$ cat src/rtl/fft_pkg.sv
// Shared types and fixed-point helpers for the streaming SDF FFT stages.
// Helpers work on a wide signed accumulator; callers narrow the result.
package fft_pkg;

    localparam int FFT_DATA_W     = 8;
    localparam int ACC_W          = 48;
    localparam int TW_MODE_BYPASS = 0;
    localparam int TW_MODE_MUL    = 1;

    typedef struct packed {
        logic signed [FFT_DATA_W-1:0] re;
        logic signed [FFT_DATA_W-1:0] im;
    } cplx_t;

    typedef logic signed [ACC_W-1:0] acc_t;

    // Clamp x to the signed range of a w-bit value.
    function automatic acc_t sat(input acc_t x, input int w);
        acc_t hi, lo;
        hi = (acc_t'(1) <<< (w - 1)) - acc_t'(1);
        lo = -(acc_t'(1) <<< (w - 1));
        if (x > hi) return hi;
        if (x < lo) return lo;
        return x;
    endfunction

    // Round half up, then drop sh fractional bits.
    function automatic acc_t round(input acc_t x, input int sh);
        return (x + (acc_t'(1) <<< (sh - 1))) >>> sh;
    endfunction

endpackage

$ cat src/rtl/cplx_mul_rnd.sv
// Combinational complex multiply by a Q1.(TW_W-1) twiddle with
// round-half-up and saturation back to DATA_W.
module cplx_mul_rnd
    import fft_pkg::*;
#(
    parameter int DATA_W = 8,
    parameter int TW_W   = 8
) (
    input  logic signed [DATA_W-1:0] a_re,
    input  logic signed [DATA_W-1:0] a_im,
    input  logic signed [TW_W-1:0]   w_re,
    input  logic signed [TW_W-1:0]   w_im,
    output logic signed [DATA_W-1:0] p_re,
    output logic signed [DATA_W-1:0] p_im
);

    acc_t pr, pi;

    always_comb begin
        pr   = acc_t'(a_re) * acc_t'(w_re) - acc_t'(a_im) * acc_t'(w_im);
        pi   = acc_t'(a_re) * acc_t'(w_im) + acc_t'(a_im) * acc_t'(w_re);
        p_re = DATA_W'(sat(round(pr, TW_W - 1), DATA_W));
        p_im = DATA_W'(sat(round(pi, TW_W - 1), DATA_W));
    end

endmodule

$ cat src/rtl/r2sdf_stage.sv
// One radix-2 single-path delay-feedback FFT stage: butterfly against a
// DELAY-deep feedback line, twiddle on the difference branch, registered output.
module r2sdf_stage
    import fft_pkg::*;
#(
    parameter  int DATA_W  = 8,
    parameter  int DELAY   = 4,
    parameter  int TW_W    = 8,
    parameter  int TW_MODE = 1,
    parameter  int SCALE   = 1,
    localparam int IW      = (DELAY > 1) ? $clog2(DELAY) : 1
) (
    input  logic                   clk,
    input  logic                   rst,
    input  logic                   in_valid,
    input  logic [2*DATA_W-1:0]    in_data,
    output logic [IW-1:0]          tw_idx,
    input  logic signed [TW_W-1:0] tw_re,
    input  logic signed [TW_W-1:0] tw_im,
    output logic                   out_valid,
    output logic [2*DATA_W-1:0]    out_data
);

    localparam int CW = $clog2(2 * DELAY);

    typedef struct packed {
        logic signed [DATA_W-1:0] re;
        logic signed [DATA_W-1:0] im;
    } smp_t;

    logic [CW-1:0] cnt;
    logic          primed;
    logic          bfly;
    smp_t          dly [DELAY];
    smp_t          head, din, sum, dif, twd, emit, push;

    // Butterfly result narrowing: halve, or saturate when unscaled.
    function automatic logic signed [DATA_W-1:0] s_fn(input acc_t x);
        if (SCALE != 0) return DATA_W'(x >>> 1);
        return DATA_W'(sat(x, DATA_W));
    endfunction

    assign din  = smp_t'(in_data);
    assign head = dly[DELAY-1];
    assign bfly = cnt[CW-1];

    generate
        if (DELAY > 1) begin : g_idx
            assign tw_idx = cnt[IW-1:0];
        end else begin : g_idx1
            assign tw_idx = '0;
        end
    endgenerate

    cplx_mul_rnd #(.DATA_W(DATA_W), .TW_W(TW_W)) u_mul (
        .a_re (head.re),
        .a_im (head.im),
        .w_re (tw_re),
        .w_im (tw_im),
        .p_re (twd.re),
        .p_im (twd.im)
    );

    always_comb begin
        sum.re = s_fn(acc_t'(head.re) + acc_t'(din.re));
        sum.im = s_fn(acc_t'(head.im) + acc_t'(din.im));
        dif.re = s_fn(acc_t'(head.re) - acc_t'(din.re));
        dif.im = s_fn(acc_t'(head.im) - acc_t'(din.im));
        push   = bfly ? dif : din;
        if (bfly)                     emit = sum;
        else if (TW_MODE == TW_MODE_MUL) emit = twd;
        else                          emit = head;
    end

    always_ff @(posedge clk) begin
        if (rst) begin
            cnt       <= '0;
            primed    <= 1'b0;
            out_valid <= 1'b0;
            out_data  <= '0;
            for (int i = 0; i < DELAY; i++) dly[i] <= '0;
        end else if (in_valid) begin
            cnt <= cnt + CW'(1);
            if (&cnt) primed <= 1'b1;
            dly[0] <= push;
            for (int i = 1; i < DELAY; i++) dly[i] <= dly[i-1];
            // Fill-phase outputs of the very first frame are just buffer zeros.
            out_valid <= primed | bfly;
            if (primed | bfly) out_data <= emit;
        end else begin
            out_valid <= 1'b0;
        end
    end

endmodule

$ cat config.mk
export PLATFORM = asap7
export DESIGN_NAME = r2sdf_stage
export DESIGN_NICKNAME = d
export VERILOG_FILES = /design/src/rtl/fft_pkg.sv /design/src/rtl/cplx_mul_rnd.sv /design/src/rtl/r2sdf_stage.sv
export SDC_FILE = /design/constraint.sdc
export NUM_CORES = 1
export LEC_CHECK = 0
export BUFFER_PORTS_ARGS = -buffer_cell BUFx2_ASAP7_75t_R
export CAP_MARGIN = 30
export CORE_MARGIN = 1
export CORE_UTILIZATION = 55
export CORNER = TC
export CTS_CLUSTER_DIAMETER = 10
export DETAILED_ROUTE_END_ITERATION = 10
export GPL_ROUTABILITY_DRIVEN = 1
export GPL_TIMING_DRIVEN = 1
export PLACE_DENSITY = 0.71
export SLEW_MARGIN = 40
export SYNTH_ARGS = -nofsm -noshare
export SYNTH_HDL_FRONTEND = slang
export SYNTH_HIERARCHICAL = 1
export SYNTH_MINIMUM_KEEP_SIZE = 0
export SYNTH_SLANG_ARGS = --single-unit
$ cat constraint.sdc
# times in ps, capacitances in fF
create_clock -name clk -period 2000 [get_ports clk]
set_input_delay 100 -clock clk [delete_from_list [all_inputs] [get_ports clk]]
set_output_delay 100 -clock clk [all_outputs]
set_load 2 [all_outputs]
==> flow_summary.yaml <==
floorplanning:
  floorplan.initialDensity_pct: 56.0
  rows: 73
  floorplan.die.width_um: 22.0
  top_level_ports: 54
  die_area_um2: 484
  die_h_um: 22.0
  core_area_um2: 393
timing:
  min_period_ps: 1107
  tightest_slew_ps: 173
  min_period_over_period_pct: 55.3
  setup_tns_ps: 0
  final-max-slew-violation-count: 0
  whs_ps: 52.3
  timing_hold_violations_final: 0
  max_clock_freq_mhz: 904
  fin_ws_ps: 893
  setup_viol: 0
  grt_setup_unrepaired: "no"
  slew_headroom_pct: 45.9
  final_skew_ps: 5.69
final_layout:
  antenna_cells: 0
  final_net_count: 2159
  area_growth_pct: 2.57
  post-route-cell-area_um2: 226
  finalCoreUtilization_pct: 57.5
  drive_above_1_share_pct: 40.8
pwr:
  power.combinational.fraction_pct: 90.2
  intPower_w: 0.000484
  part_of_the_total_power_dissipated_in_the_clock_network_pct: 3.7
  leakage_nw: 182
  power.ir.vdd_worst_mv: 3.12
  cellPowerDensity_nw_per_um2: 4030
  power.share.switching_pct: 46.7
  p_switching_w: 0.000424
  power_frac_seq_pct: 6.1
place:
  pre_cts_ws_ps: 872
  place.port_buffers: 53
  routabilityCongestion: 0.563
  place_area_um2: 221
  dp.final_hpwl_um: 3410
synthesis:
  async_reset_ff_share_pct: 0
  postSynthNetCount: 2181
  synth.ff_latch_count: 85
  synth_seq_area_share_pct: 11.3
  mapped_area_um2: 220
  yosysWarningCount: 33
  synth_unique_cells: 45
  mapped_avg_cell_area_um2: 0.115
  synthFlopType: "DFFHQNx1_ASAP7_75t_R"
  synthCells: 1921
job:
  maxCapViolations: 0
clocking:
  clock_sink_count: 85
  numCtsBuffers: 9
  clockBufferDepth: 2
  clock_latency_of_the_later_clocked_register_in_the_worst_skew_pair_ps: 68
  cts.repair.resized: 0
  postCtsSetupBuffers: 0
  cts_root_buffer: "BUFx4_ASAP7_75t_R"
  cts-htree-levels: 3
  worst_setup_hold_path_clk_slew_ps: 34
  clock_tree_from_tritoncts: "done"
  cts_hold_buffers: 0
critical_path:
  critical_path.slowest_cell: "DFFHQNx1_ASAP7_75t_R"
  startpoint_class_of_the_critical_path: "register"
  crit_path_max_fanout: 23
  path_class: "register to register"
  worst_path_largest_cell_delay_ps: 84
  worst-endpoint-required_ps: 2065
  cp.arrival_ps: 1171
  cp-end-kind: "register"
global_route:
  first_pass_grt_wire_length_um: 6940
  global_route.overflow_total: 0
  total_global_route_track_usage_pct: 10.9
  maximum_number_of_pins_on_one_net_before_global_route_repair: 76
  first_global_vias: 14100
route:
  wl_per_cell_um: 2.10
  drt_iter0_drc: 472
  antenna_left: 0
  drt-m2-wl_um: 1680
  detailroute.wirelength.m3_um: 2210
  via_per_inst: 7.23
  drt_first_pass_iters: 6
  drcViolationCount: 0
  routed_wl_um: 4300
  highest-signal-layer: "M6"
  detailroute.wirelength.m4_um: 369
  route.vias.total: 14800
run_status:
  status: "finished clean"
worst_hold_path:
  timing.hold.worst.class: "register to register"
[metal layers]
| metal | GRT usage [%] | vias to the layer above |
|---|---|---|
| M1 | - | 5318 |
| M2 | 27.0 | 8658 |
| M3 | 23.1 | 810 |
| M4 | 1.81 | 40 |
| M5 | 0.887 | 2 |
| M6 | 0 | 0 |
| M7 | 0 | - |
[worst max-delay path: cells and delay by family (launching register included)]
kind / cells / cell delay [ps]
fa+ha+maj: 12 / 448
compound gates: 6 / 172
simple gates: 5 / 148
buf+inv: 5 / 142
xor+xnor: 3 / 99
flops: 1 / 84
[cell families (layout without fill, tap and decap cells)]
logic type	Yosys count	count (layout)	synth area share (%)
compound gates	254	254	13.9
flops	85	85	11.3
fa+ha+maj	302	302	25.5
buf+inv	543	526	12.6
xor+xnor	216	216	15.8
simple gates	521	521	21.0
[per-stage QoR]
| step | power (W) | cells |
|---|---|---|
| after floorplan | 0.000810 | 1921 |
| after global placement | 0.000873 | 2016 |
| after detailed placement | 0.000881 | 2022 |
| after CTS | 0.000913 | 2038 |
| after global routing | 0.000951 | 2050 |
| final | 0.000909 | 2050 |
[sequential cells by signal (all words and copies together) (netlist names)]
name,count
cnt,3
dly,64
out_data,16
out_valid,1
primed,1
[cell type report]
class	count	area (µm²)
clock inverters	7	1.68
repair buffers	82	7.73
clock buffers	9	0.919
inverters	428	18.8
multi-input cells	1293	168
well taps	146	4.26
flip-flops and latches	85	24.8
fillers	2067	167
[cell usage after synthesis (all sizes together), types with 6 or more instances]
master,instances,area [µm²]
OA21,23,2.35
AOI21,13,1.52
OR3,14,1.22
AO211,6,1.40
OR2,33,2.92
DFFHQN,85,24.8
BUF,115,8.94
MAJ,77,10.1
AND4,12,1.24
AOI211,12,2.10
INV,428,18.8
OAI22,7,1.02
FA,225,45.9
OAI21,13,1.52
NOR2,22,1.92
AO221,14,2.14
OA211,82,9.56
XOR2,53,8.50
AO21,59,5.16
NAND2,162,14.2
AND2,232,20.4
AO32,8,0.933
XNOR2,163,26.3
AND3,40,3.50
[power by group through the flow]
| stage | registers [W] | logic (W) | clock network (W) |
|---|---|---|---|
| finish | 0.0000555 | 0.000820 | 0.0000336 |
| global route | 0.0000557 | 0.000860 | 0.0000351 |
| CTS | 0.0000556 | 0.000824 | 0.0000335 |
| detailed placement | 0.0000577 | 0.000823 | 0 |
| global placement | 0.0000577 | 0.000816 | 0 |
| floorplan | 0.0000571 | 0.000753 | 0 |
[worst paths after layout]
kind,from,to,slack (ps),cells past startpoint
max reg2reg,dly[3][11],out_data[5],893,31
min reg2reg,dly[0][2],dly[0][2],52,1
min,dly[0][2],dly[0][2],52,1
max,dly[3][11],out_data[5],893,31
[placed cells by master (no fill, tap or decap), types with 11 or more instances in the layout]
cell type / count
BUFx2_ASAP7_75t_R: 53
XNOR2x2_ASAP7_75t_R: 153
FAx1_ASAP7_75t_R: 225
OA21x2_ASAP7_75t_R: 23
AOI21x1_ASAP7_75t_R: 13
OA211x2_ASAP7_75t_R: 82
INVx1_ASAP7_75t_R: 423
NOR2x1_ASAP7_75t_R: 22
OAI21x1_ASAP7_75t_R: 13
AND4x1_ASAP7_75t_R: 11
AO21x1_ASAP7_75t_R: 59
DFFHQNx1_ASAP7_75t_R: 85
OR3x1_ASAP7_75t_R: 14
OR2x2_ASAP7_75t_R: 32
XOR2x2_ASAP7_75t_R: 53
AND2x2_ASAP7_75t_R: 230
MAJx2_ASAP7_75t_R: 77
AOI211x1_ASAP7_75t_R: 12
NAND2x1_ASAP7_75t_R: 161
AND3x1_ASAP7_75t_R: 40
(Power assumes the default switching activity.)
